[config.mk]
export PLATFORM = asap7
export DESIGN_NAME = sort_pe
export DESIGN_NICKNAME = d
export VERILOG_FILES = /design/src/rtl/sort_pe.sv
export SDC_FILE = /design/constraint.sdc
export NUM_CORES = 1
export LEC_CHECK = 0
export ABC_AREA = 1
export ABC_CLOCK_PERIOD_IN_PS = 235
export BUFFER_PORTS_ARGS = -buffer_cell BUFx2_ASAP7_75t_R
export CAP_MARGIN = 20
export CORE_UTILIZATION = 53
export CORNER = BC
export CTS_BUF_LIST = BUFx8_ASAP7_75t_R
export DETAILED_ROUTE_END_ITERATION = 10
export GPL_ROUTABILITY_DRIVEN = 0
export MAX_ROUTING_LAYER = M5
export PLACE_DENSITY = 0.85
export SLEW_MARGIN = 30
export SYNTH_ARGS = -nofsm -noshare
export SYNTH_HDL_FRONTEND = slang
export SYNTH_SLANG_ARGS = --single-unit
export TNS_END_PERCENT = 50
[constraint.sdc]
# times in ps, capacitances in fF
create_clock -name clk -period 235 [get_ports clk]
set_input_delay 11.75 -clock clk [delete_from_list [all_inputs] [get_ports clk]]
set_output_delay 11.75 -clock clk [all_outputs]
set_load 1 [all_outputs]
[src/rtl/sort_pe.sv]
`default_nettype none
// +------------------------------------------------------------------------+
// | sort_pe : odd-even transposition sorter processing element with a     |
// |           neighbour exchange port and a 4-stage compare-and-swap.      |
// | Revision: 1.0                                                          |
// +------------------------------------------------------------------------+
module sort_pe #(
  parameter int FIX_POINT_WIDTH = 16,
  parameter bit SIGNED          = 1'b1,
  parameter bit ASCENDING       = 1'b1
) (
  input  logic                       clk,
  input  logic                       rst,
  input  logic                       load_en,
  input  logic [FIX_POINT_WIDTH-1:0] load_data,
  input  logic                       send_l,
  input  logic                       send_r,
  input  logic                       recv_l,
  input  logic                       recv_r,
  input  logic                       cmp_en,
  input  logic [FIX_POINT_WIDTH-1:0] left_in,
  input  logic [FIX_POINT_WIDTH-1:0] right_in,
  input  logic                       left_in_valid,
  input  logic                       right_in_valid,
  output logic [FIX_POINT_WIDTH-1:0] left_out,
  output logic [FIX_POINT_WIDTH-1:0] right_out,
  output logic                       left_out_valid,
  output logic                       right_out_valid,
  output logic [FIX_POINT_WIDTH-1:0] data_out,
  output logic                       cmp_done,
  output logic                       swap_flag,
  output logic [15:0]                swap_cnt,
  output logic                       proto_err
);

  typedef enum logic [2:0] {
    C_IDLE = 3'd0,
    C_CAP  = 3'd1,
    C_SUB  = 3'd2,
    C_WB   = 3'd3,
    C_WAIT = 3'd4
  } cstate_e;

  cstate_e                    state_q, state_d;
  logic [FIX_POINT_WIDTH-1:0] val_q, val_d, nbr_q, nbr_d;
  logic [FIX_POINT_WIDTH-1:0] op_a_q, op_a_d, op_b_q, op_b_d;
  logic [FIX_POINT_WIDTH:0]   diff_q, diff_d;
  logic                       nbr_valid_q, nbr_valid_d;
  logic                       cmp_done_q, cmp_done_d;
  logic                       swap_flag_q, swap_flag_d;
  logic [15:0]                swap_cnt_q, swap_cnt_d;
  logic                       proto_err_q, proto_err_d;

  logic [FIX_POINT_WIDTH:0]   w_ext_a, w_ext_b;
  logic                       w_swap, w_recv_err;

  // One extra bit makes the subtraction exact for both signed and unsigned operands.
  assign w_ext_a    = SIGNED ? {op_a_q[FIX_POINT_WIDTH-1], op_a_q} : {1'b0, op_a_q};
  assign w_ext_b    = SIGNED ? {op_b_q[FIX_POINT_WIDTH-1], op_b_q} : {1'b0, op_b_q};
  assign w_swap     = nbr_valid_q &
                      (ASCENDING ? (~diff_q[FIX_POINT_WIDTH] & (|diff_q)) : diff_q[FIX_POINT_WIDTH]);
  assign w_recv_err = (recv_l & ~left_in_valid) | (recv_r & ~right_in_valid);

  always_comb begin
    state_d     = state_q;
    val_d       = val_q;
    nbr_d       = nbr_q;
    nbr_valid_d = nbr_valid_q;
    op_a_d      = op_a_q;
    op_b_d      = op_b_q;
    diff_d      = diff_q;
    cmp_done_d  = 1'b0;
    swap_flag_d = swap_flag_q;
    swap_cnt_d  = swap_cnt_q;
    proto_err_d = proto_err_q;

    case (state_q)
      C_IDLE: if (cmp_en) state_d = C_CAP;
      C_CAP: begin
        if (cmp_en) begin
          op_a_d  = val_q;
          op_b_d  = nbr_q;
          state_d = C_SUB;
        end else begin
          state_d = C_IDLE;
        end
      end
      C_SUB: begin
        if (cmp_en) begin
          diff_d  = w_ext_a - w_ext_b;
          state_d = C_WB;
        end else begin
          state_d = C_IDLE;
        end
      end
      C_WB: begin
        state_d    = C_WAIT;
        cmp_done_d = 1'b1;
        // A neighbour transfer landing on the writeback edge invalidates the compare.
        if (recv_l | recv_r) begin
          proto_err_d = 1'b1;
        end else begin
          swap_flag_d = w_swap;
          if (w_swap) begin
            val_d = op_b_q;
            nbr_d = op_a_q;
            if (swap_cnt_q != 16'hFFFF) swap_cnt_d = swap_cnt_q + 16'd1;
          end
        end
      end
      C_WAIT: if (!cmp_en) state_d = C_IDLE;
      default: state_d = C_IDLE;
    endcase

    if (send_r) nbr_valid_d = 1'b0;
    if (recv_l) val_d = left_in;
    if (recv_r) begin
      nbr_d       = right_in;
      nbr_valid_d = 1'b1;
    end
    if (w_recv_err) proto_err_d = 1'b1;

    if (load_en) begin
      val_d       = load_data;
      nbr_valid_d = 1'b0;
      swap_cnt_d  = 16'd0;
      swap_flag_d = 1'b0;
      cmp_done_d  = 1'b0;
      state_d     = C_IDLE;
    end
  end

  always_ff @(posedge clk or negedge rst) begin
    if (!rst) begin
      state_q     <= C_IDLE;
      val_q       <= '0;
      nbr_q       <= '0;
      nbr_valid_q <= 1'b0;
      op_a_q      <= '0;
      op_b_q      <= '0;
      diff_q      <= '0;
      cmp_done_q  <= 1'b0;
      swap_flag_q <= 1'b0;
      swap_cnt_q  <= 16'd0;
      proto_err_q <= 1'b0;
    end else begin
      state_q     <= state_d;
      val_q       <= val_d;
      nbr_q       <= nbr_d;
      nbr_valid_q <= nbr_valid_d;
      op_a_q      <= op_a_d;
      op_b_q      <= op_b_d;
      diff_q      <= diff_d;
      cmp_done_q  <= cmp_done_d;
      swap_flag_q <= swap_flag_d;
      swap_cnt_q  <= swap_cnt_d;
      proto_err_q <= proto_err_d;
    end
  end

  assign left_out        = val_q;
  assign right_out       = nbr_q;
  assign left_out_valid  = send_l;
  assign right_out_valid = send_r;
  assign data_out        = val_q;
  assign cmp_done        = cmp_done_q;
  assign swap_flag       = swap_flag_q;
  assign swap_cnt        = swap_cnt_q;
  assign proto_err       = proto_err_q;

endmodule
`default_nettype wire

======== Word-level counts from Yosys, hierarchy flattened ========
Index checks and enable logic that the tools add are counted.
word-level totals
  register bits ........................... 104
  output and inout bits ................... 69
cells by class
  add/sub/neg operators ................... 2
  eq/ne operators ......................... 10
  multiplexer cells ....................... 31
  bitwise gates (word level) .............. 9
  reduce and logical (&&, ||, !) cells .... 20
operators by type and width
  operator                                                               count
  16-bit two-way mux                                                     14
  17-bit OR reduction                                                    1
  16-bit by 16-bit subtractor with 17-bit output                         1
  16-bit by 1-bit adder with 16-bit output, second input constant        1
  16-bit inequality test, second input constant                          1
  3-bit case mux with 5 select lines                                     1
  2-bit nonzero test                                                     7
  1-bit two-way mux                                                      11
  2-bit AND reduction                                                    5
  3-bit two-way mux                                                      3
  3-bit inequality test, second input constant                           3
  3-bit nonzero test                                                     3
  3-bit by 2-bit equality test with 1-bit output, second input constant  2
  3-bit AND reduction                                                    2
  1-bit AND                                                              4
  2-bit two-way mux                                                      2
  2-bit inequality test, second input constant                           2
  4-bit AND reduction                                                    1
  3-bit by 1-bit equality test with 1-bit output, second input constant  1
  3-bit equality test, second input constant                             1
  3-bit zero test                                                        1
  1-bit NOT                                                              3
  1-bit OR                                                               2

======== Depth between registers and ports, before layout ========
Gate-level depths: netlist of run 1.
  depth after elaboration ................. 8
  mapped depth ............................ 12

======== Worst setup path after synthesis of run 1 ========
No wires, ideal clock.
  kind .................................... register -> register
  start ................................... register op_a_q[5]
  end ..................................... register diff_q[15]
  setup time .............................. 14.8 ps
  arrival ................................. 231.0 ps
  required time ........................... 220.2 ps
  slack ................................... -10.8 ps
  cell stages (with the launch flop) ...... 11
  path buffers ............................ 0
  cells stage by stage .................... DFFASRHQNx1 XOR2x2 NOR2x1 NAND2x1 INVx1 NAND2x1 NOR2x1 OA211x2 NOR2x1 FAx1 AO21x1
between the ends
  cells in the longest elaborated chain, start to end .. 1
ends and longest elaborated chain
  item                                            line  source
  from (decl)                                     46    logic [FIX_POINT_WIDTH-1:0] op_a_q, op_a_d, op_b_q, op_b_d;
  from (signal assigned)                          151   op_a_q <= op_a_d;
  16-bit by 16-bit subtractor with 17-bit output  90    diff_d = w_ext_a - w_ext_b;
  to (signal assigned)                            153   diff_q <= diff_d;
  to (decl)                                       47    logic [FIX_POINT_WIDTH:0] diff_q, diff_d;
Every way passes these cells.
A chain may end at the register's enable or synchronous reset.

======== Final worst setup path of run 1 ========
  start ................................... register op_a_q[7]
  end ..................................... register diff_q[15]
Same word-level chain as after synthesis.

==> metrics.txt, run 1 <==
top_reg_cell synth DFFASRHQNx1; H-Tree Depth 3; wire length on M2 roughly 730 µm; vias in the first global route 6935; most frequent cells in the layout BUFx2, NOR2x1, INVx1, DFFASRHQNx1, TIEHIx1; Placement Cell Area 116.5 µm²; I/O pins 127; die width 15.70 µm; DRC 0; Crit-path slowest cell DFFASRHQNx1; final setup vio count 0; CTS max path bufs 2; DRT iter0 DRCs 188; Worst-Skew Late Latency 43 ps; worst slew pin tran roughly 130 ps; first-pass GRT wire length 3.300 mm; Antenna diodes 0; crit path max fanout 5; Slew headroom 58.69%; cell area after synthesis roughly 100 µm²; post-synth cell types 30; most common cell after layout, fill and taps aside BUFx2; Worst VDD drop 8.554 mV; Worst Path Required 264 ps; critical path, cell by cell BUFx3 -> INVx1 -> NAND2x1 -> AOI21x1 -> AOI21x1 -> OAI21x1 -> OA211x2 -> NOR2x1 -> FAx1 -> AO21x1; Fmax 4390 MHz; Levels on crit path 10; synthesized flop and latch total 104; grt ovf 0; Layout area overhead 22.78%; R2R cell count 10; TNS Setup 0 ps; largest net degree at the start of global routing 42; final hold violations 0; DRT Pass-1 Iters 6; Hold Path Depth 4; outcome finished clean; post-route ant nets 0; cell mode on critical path AOI21x1; sequential cell area fraction in the yosys report 39.61%; Row Count 50; gr usage total 13.58%; Leak Pwr 61.29 nW; CP Capture Type flip-flop; Cell Pwr Density 24040 mW/mm²; via count 7336; sequential cell area 39.42 µm²; Die Span Y approximately 16 µm; multi-input combinational cell area around 50 µm²; Total Nets Final about 1100; core area roughly 180 µm²; # Max-Cap Violations 0; final period utilization roughly 97%; port bufs 124; die area 246.6 µm²; post-route cell area 122.2 µm²; root buf cell BUFx8; CP max stage delay about 45 ps; Avg Cell Area, Syn 0.1281 µm²; Initial Util 53.97%; Clock transition at path regs 14 ps; CTS tree built; via/cell ratio 6.324; Buffers & Inverters on Critical Path 2; final-layout fill cell count ~880; kind of critical path flip-flop to flip-flop; Max Used Layer M5; Final HPWL DP 1.659 mm; hold wc startpoint send_r; Fin Clk Skew ~3.3 ps; nature of the critical path startpoint flip-flop; drt wl/cell 1.798 µm; Finished Core Util 66.26%; min Tclk post-route ~230 ps; Mapped Cells 777; sinks on the clock net around 100; Inserted Clock Buffers 9; hold crit path type input port to flip-flop; total power 2.938 mW; WL M4 230 µm; Final Slew Violations 0; ys async rst share between 90% and 100%; M3 WL post-DR 1.034 mm; Crit. Startpoint op_a_q[7]; final WL 2.086 mm; Worst EP arrival 256 ps; cell family with most CP delay compound AO/OA/AOI/OAI gates; fraction of layout cells with a size suffix above 1 32.36%; synth warn 1; RR Startpoint op_a_q[7]
-- metrics by stage --
stage          hold slack, ps  instances  setup WS [ps]
5_1_grt                0.7364       1160         -1.358
2_1_floorplan          -5.154        880         -2.960
6_report                2.322       1160          7.233
3_3_place_gp            23.53       1098          5.968
4_1_cts                 1.235       1152          1.513
3_5_place_dp            23.53       1098         0.4156
-- layout make-up --
class / count / area share [%]
clock inverter: 4 / 0.2267
sequential: 104 / 32.26
clock buffer: 10 / 1.432
tie: 104 / 3.722
tap: 100 / 2.386
timing repair buffer: 224 / 14.28
multi-input combinational: 500 / 41.54
inverter: 114 / 4.152
-- Yosys cell counts, types with 10 or more instances --
library cell / n / area, µm²
INVx1: 111 / 4.855
DFFASRHQNx1: 104 / 39.42
BUFx2: 50 / 3.645
OA21x2: 26 / 2.654
AOI21x1: 40 / 4.666
NAND2x1: 77 / 6.736
AND3x1: 11 / 0.9623
OAI21x1: 48 / 5.599
AO21x1: 80 / 6.998
NOR2x1: 127 / 11.11
AND4x1: 10 / 1.021
AND2x2: 21 / 1.837
XOR2x2: 16 / 2.566
XNOR2x2: 13 / 2.085
-- repair_timing --
| action | CTS | global route |
|---|---|---|
| gates resized for setup | 0 | 4 |
| setup buffers | 1 | 8 |
| setup endpoints to repair | 1 | 2 |
| pin swaps | 1 | 4 |
| hold endpoints to repair | 52 | 0 |
| hold buffers | 39 | 0 |
-- registers in the layout, summed over array words and instances (netlist names), 3 cells and up --
register   flops
diff_q        17
swap_cnt      16
right_out     16
op_a_q        16
data_out      16
op_b_q        16
state_q        3
-- path summary, 6_finish.rpt --
kind                          endpoint  slack (ps)
hold reg to reg              proto_err          38
setup / recovery            diff_q[15]           7
max in group asynchronous    op_a_q[0]         158
setup reg to reg            diff_q[15]           7
min in group asynchronous  swap_cnt[5]          13
hold / removal             nbr_valid_q           2
-- metal layers --
layer  up-vias  track usage (%)
M1        2860                -
M2        3882            24.82
M3         494            20.65
M4         100            1.940
M5           0            3.617
M6           0                -
M7           -                -
-- cells by family after synthesis --
family,after synthesis,share of synthesized area (%)
XOR/XNOR,29,4.673
other,1,0.04394
AND/OR/NAND/NOR,268,24.77
buffers and inverters,172,9.536
adder cells (fa/ha/maj),3,0.5420
flip-flops,104,39.61
AO/OA/AOI/OAI,200,20.83
-- power breakdown --
part / switching, mW / total (mW) / leakage (nW) / internal [mW]
logic: 0.824 / 1.61 / 47.8 / 0.786
registers: 0.150 / 0.902 / 11.8 / 0.752
clock network: 0.225 / 0.426 / 1.70 / 0.201
total: 1.20 / 2.94 / 61.3 / 1.74
-- tightest hold or removal path, stage by stage --
cell	delay (ps)
BUFx2	10
BUFx2	13
NOR2x1	6
OA21x2	16
Note: power is estimated with default switching activity, not from simulation.
==> run 2, diff against run 1 <==
RECOVER_POWER = 50   (was unset)
==> run 2 against run 1 <==
  * Hold slack about the same
  * Flip-flop and latch count is the same
  * Global-route usage unchanged
  * Clock-buffer cell count did not move
  * Via count hardly changed
  * Core utilization is 0.087 points lower
  * Critical path type unchanged
  * Critical endpoint unchanged
  * Largest cell class unchanged
==> metrics.txt, run 2 (synthesis results as in run 1) <==
DRT Pass-1 Iters 6; I/O pins around 130; Layout area overhead 22.62%; H-Tree Depth 3; post-route cell area 122.0 µm²; Total Nets Final 1117; Initial Util 53.97%; drt wl/cell between 1.5 and 2 µm; M3 WL post-DR 1.033 mm; Hold Path Depth 4; Die Span Y 15.70 µm; final WL about 2.1 mm; port bufs 124; Fin Hold WS 2.318 ps; Non-Filler Instances 1160; most frequent cells in the layout BUFx2, NOR2x1, INVx1, DFFASRHQNx1, TIEHIx1; via count 7339; DRC 0; critical path, cell by cell BUFx3 -> INVx1 -> NAND2x1 -> AOI21x1 -> AOI21x1 -> OAI21x1 -> OA211x2 -> NOR2x1 -> FAx1 -> AO21x1; Crit-path slowest cell DFFASRHQNx1; root buf cell BUFx8; max FFs per register 17; Largest Register diff_q; CTS max path bufs 2; sinks on the clock net roughly 100; most common cell after layout, fill and taps aside BUFx2; Final HPWL DP 1.659 mm; vias in the first global route between 6000 and 7000; multi-input combinational cell area 50.77 µm²; Cell Count Post-Placement 1098; min Tclk post-route 227.8 ps; worst slew pin tran 127.8 ps; DRT iter0 DRCs 186; fraction of layout cells with a size suffix above 1 about a third; Cell Pwr Density approximately 24000 mW/mm²; Clock transition at path regs 14 ps; crit path max fanout 5; largest net degree at the start of global routing 42; die width about 16 µm; Crit. Startpoint op_a_q[7]; nature of the critical path startpoint flip-flop; kind of critical path flip-flop to flip-flop; core area 184.4 µm²; Leak Pwr between 60 and 70 nW; # Max-Cap Violations 0; Critical Path End diff_q[15]; Antenna diodes 0; final hold violations 0; grt ovf 0; outcome finished clean; via/cell ratio 6.327; R2R cell count 10; CP max stage delay 45 ps; RR Startpoint op_a_q[7]; post-route ant nets 0; Slew headroom 60.06%; Worst Path Required between 200 and 300 ps; Worst-Skew Late Latency 43 ps; first-pass GRT wire length 3.300 mm; Worst EP arrival 256 ps; die area 246.6 µm²; CTS tree built; Row Count 50; gr usage total between 10 and 15%; cell mode on critical path AOI21x1; Worst R2R End diff_q[15]; Finished Core Util 66.17%; sequential cell area 39.42 µm²; Placement Cell Area 116.5 µm²; WL M4 roughly 230 µm; Final Slew Violations 0; Worst VDD drop 8.554 mV; Fin Clk Skew 3.289 ps; Fmax 4390 MHz; final period utilization a little over nine tenths; CP Capture Type flip-flop; hold crit path type input port to flip-flop; worst reg2reg setup slack 7 ps; wire length on M2 726 µm; final setup vio count 0; Inserted Clock Buffers 9; final-layout fill cell count about 900
-- run 2: changes by cell type in the layout (fill, tap and decap cells not counted) --
cell	delta
BUFx2	+3
BUFx6f	-2
BUFx3	-1
-- run 2: how the worst min path moves through the flow --
| stage | start | endpoint | slack [ps] |
|---|---|---|---|
| floorplan | rst | cmp_done | -5 |
| global placement | send_l | left_out_valid | 24 |
| detailed placement | send_l | left_out_valid | 24 |
| CTS | send_r | nbr_valid_q | 1 |
| global route | send_r | nbr_valid_q | 0.7 |
| finish | send_r | nbr_valid_q | 2 |
-- run 2: cell type report --
class	count	share of cell area, %
well taps	100	2.389
clock buffers	10	1.434
repair buffers	224	14.17
flip-flops and latches	104	32.30
clock inverters	4	0.2270
tie cells	104	3.727
inverters	114	4.157
multi-input cells	500	41.60
-- run 2: through the flow --
stage,total power [mW],worst slack (ps),setup TNS [ps]
after floorplan,2.201,-2.960,-2.960
after global routing,3.035,-1.358,-1.358
after global placement,2.444,5.968,0
after detailed placement,2.467,0.4156,0
final,2.936,7.229,0
after CTS,2.905,1.513,0
-- run 2: routing by layer --
| layer | part of all wire, % | global-route usage (%) | up-vias |
|---|---|---|---|
| M1 | - | - | 2860 |
| M2 | 35 | 24.82 | 3879 |
| M3 | 50 | 20.65 | 500 |
| M4 | 11 | 1.940 | 100 |
| M5 | 4.4 | 3.617 | 0 |
| M6 | 0 | - | 0 |
| M7 | 0 | - | - |
-- run 2: worst max-delay path, delay by kind of cell, from the launching register on --
family                     cells  cell delay [ps]
buffers and inverters          2               33
and+or+nand+nor                2               26
AOI/OAI and AO/OA              5               79
adders and majority gates      1               30
DFF                            1               45
-- run 2: timing repair --
item	in CTS	in global routing
setup endpoints to repair	1	2
pin swaps	1	4
hold endpoints to repair	52	0
hold buffers	39	0
resized for setup	0	4
setup buffers	1	8
-- run 2: report_power, final --
| group | switching, mW | internal (mW) |
|---|---|---|
| sequential | 0.150 | 0.752 |
| clock | 0.225 | 0.201 |
| combinational | 0.824 | 0.785 |
==> run 3, diff against run 2 <==
ABC_CLOCK_PERIOD_IN_PS = 200   (was 235)
CORE_UTILIZATION = 52   (was 53)
CTS_BUF_LIST = BUFx16f_ASAP7_75t_R   (was BUFx8_ASAP7_75t_R)
PLACE_DENSITY = 0.84   (was 0.85)
clock period = 200 ps   (was 235 ps; I/O delays follow)
==> run 3 against run 2 <==
  * The flow now finishes with violations (negative setup slack)
  * Highest routed layer unchanged
  * Via count up 9.5%
  * Critical path depth fell by 1
  * Global-route usage is 1.4 points higher
  * First-iteration DRC count fell by 15%
  * Setup slack lost 37 ps
  * Hold slack gained 0.88 ps
  * Sequential power increased by 14%
==> metrics.txt, run 3 (synthesis results as in run 1) <==
final period utilization 114.8%; share of power burned in combinational logic 56.4%; Layout area overhead 33.65%; port bufs 124; Leak Pwr 72.10 nW; R2R cell count 9; Buffers & Inverters on Critical Path 0; drt wl/cell 1.911 µm; Fmax 4356 MHz; gr usage total 14.96%; die width 15.84 µm; outcome finished with violations; cell mode on critical path NOR2x1; final WL around 2.4 mm; Worst Path Required 222 ps; most frequent cells in the layout BUFx2, BUFx3, NOR2x1, INVx1; DRT Pass-1 Iters 4; Placement Cell Area ~120 µm²; largest net degree at the start of global routing 37; post-route cell area 133.0 µm²; worst setup margin -29.57 ps; clock power share a little under a fifth; Sw Share 38.45%; I/O pins 127; Slew headroom 62.21%; CTS max path bufs 2; Initial Util 53.55%; grt ovf 0; Worst EP arrival between 200 and 300 ps; cell-internal power 2.500 mW; Cell Pwr Density 30530 mW/mm²; P_sw 1.561 mW; # Max-Cap Violations 0; CP Capture Type flip-flop; Row Count 50; Hold Path Depth 4; most common cell after layout, fill and taps aside BUFx2; H-Tree Depth 3; critical path, cell by cell XNOR2x2 -> NAND2x1 -> NOR2x1 -> NAND2x1 -> NOR2x1 -> OA211x2 -> NOR2x1 -> FAx1 -> AO21x1; Antenna diodes 0; crit path max fanout 3; fraction of layout cells with a size suffix above 1 38.95%; cell family with most CP delay simple AND/OR/NAND/NOR gates; share of power burned in registers about a quarter; worst slew pin tran between 100 and 150 ps; Clock transition at path regs 10 ps; sinks on the clock net 104; post-route ant nets 0; via count 8034; Place WS -20.36 ps; total power 4.061 mW; Worst-Skew Late Latency 39 ps; failing checks negative setup slack; Crit-path slowest cell DFFASRHQNx1; Final HPWL DP ~1.7 mm; final setup vio count 19; final-layout fill cell count 773; min Tclk post-route about 230 ps; final hold violations 0; max FFs per register 17; die area around 250 µm²; via/cell ratio 6.386; Fin Clk Skew 4.599 ps; first-pass GRT wire length 3.653 mm; CP max stage delay 48 ps; CTS tree built; hold crit path type input port to flip-flop; nature of the critical path startpoint flip-flop; Inserted Clock Buffers 9; kind of critical path flip-flop to flip-flop; DRC 0; Fin Hold WS 3.194 ps; core area 185.9 µm²; Die Span Y 15.84 µm; DRT iter0 DRCs 158; Worst VDD drop 10.21 mV; Total Nets Final 1214; Finished Core Util between 70% and 80%; Largest Register diff_q; Levels on crit path 9; RSZ-0062 raised after global routing true; root buf cell BUFx16f; vias in the first global route 7479; Final Slew Violations 0
-- run 3: area by class of cell --
class | instances | area, µm² | area share (%)
inverter | 114 | 5.074 | 3.814
tap | 100 | 2.916 | 2.192
clock buffer | 9 | 2.887 | 2.170
sequential | 104 | 39.42 | 29.64
clock inverter | 6 | 0.4520 | 0.3398
multi-input combinational | 500 | 51.42 | 38.66
tie | 104 | 4.549 | 3.420
timing repair buffer | 321 | 26.30 | 19.77
-- run 3: timing repair --
| action | 4_1_cts | 5_1_grt |
|---|---|---|
| pin swaps | 13 | 15 |
| hold buffers | 38 | 0 |
| setup endpoints to repair | 32 | 41 |
| resized for setup | 2 | 13 |
| setup buffers | 11 | 8 |
| endpoints found under the hold margin | 43 | 0 |
| cloned | 0 | 1 |
-- run 3: final timing paths --
check	start	end	slack (ps)
max	op_b_q[11]	diff_q[15]	-30
min	cmp_en	state_q[2]	3
max reg2reg	op_b_q[11]	diff_q[15]	-30
min reg2reg	proto_err	proto_err	38
max in group asynchronous	rst	state_q[0]	118
min in group asynchronous	rst	op_b_q[7]	5
-- run 3: stage by stage --
| stage | setup TNS [ps] | std cells |
|---|---|---|
| after CTS | -72.88 | 1250 |
| after global placement | -66.59 | 1186 |
| after global routing | -294.2 | 1258 |
| after floorplan | -133.4 | 880 |
| final | -122.4 | 1258 |
| after detailed placement | -142.4 | 1186 |
-- run 3: worst reg2reg max path: stages (launching register included) --
cell and delay, ps:
DFFASRHQNx1 48, XNOR2x2 31, NAND2x1 13, NOR2x1 15, NAND2x1 14, NOR2x1 12
OA211x2 24, NOR2x1 11, FAx1 31, AO21x1 16
-- run 3: per-layer routing --
| metal | vias up | routed length, µm | global-route usage [%] | share of wire [%] |
|---|---|---|---|---|
| M7 | - | 0 | - | 0 |
| M1 | 3054 | - | - | - |
| M4 | 93 | 328 | 2.035 | 14 |
| M3 | 651 | 1202 | 23.30 | 50 |
| M6 | 0 | 0 | - | 0 |
| M5 | 0 | 84 | 2.958 | 3.5 |
| M2 | 4236 | 789 | 27.70 | 33 |
-- run 3: power groups by stage --
stage | Combinational, mW | Clock (mW) | Sequential, mW
after floorplan | 1.53 | 0 | 1.06
after global placement | 2.17 | 0 | 1.03
after detailed placement | 2.19 | 0 | 1.04
after CTS | 2.25 | 0.738 | 1.02
after global routing | 2.38 | 0.763 | 1.04
final | 2.29 | 0.740 | 1.03
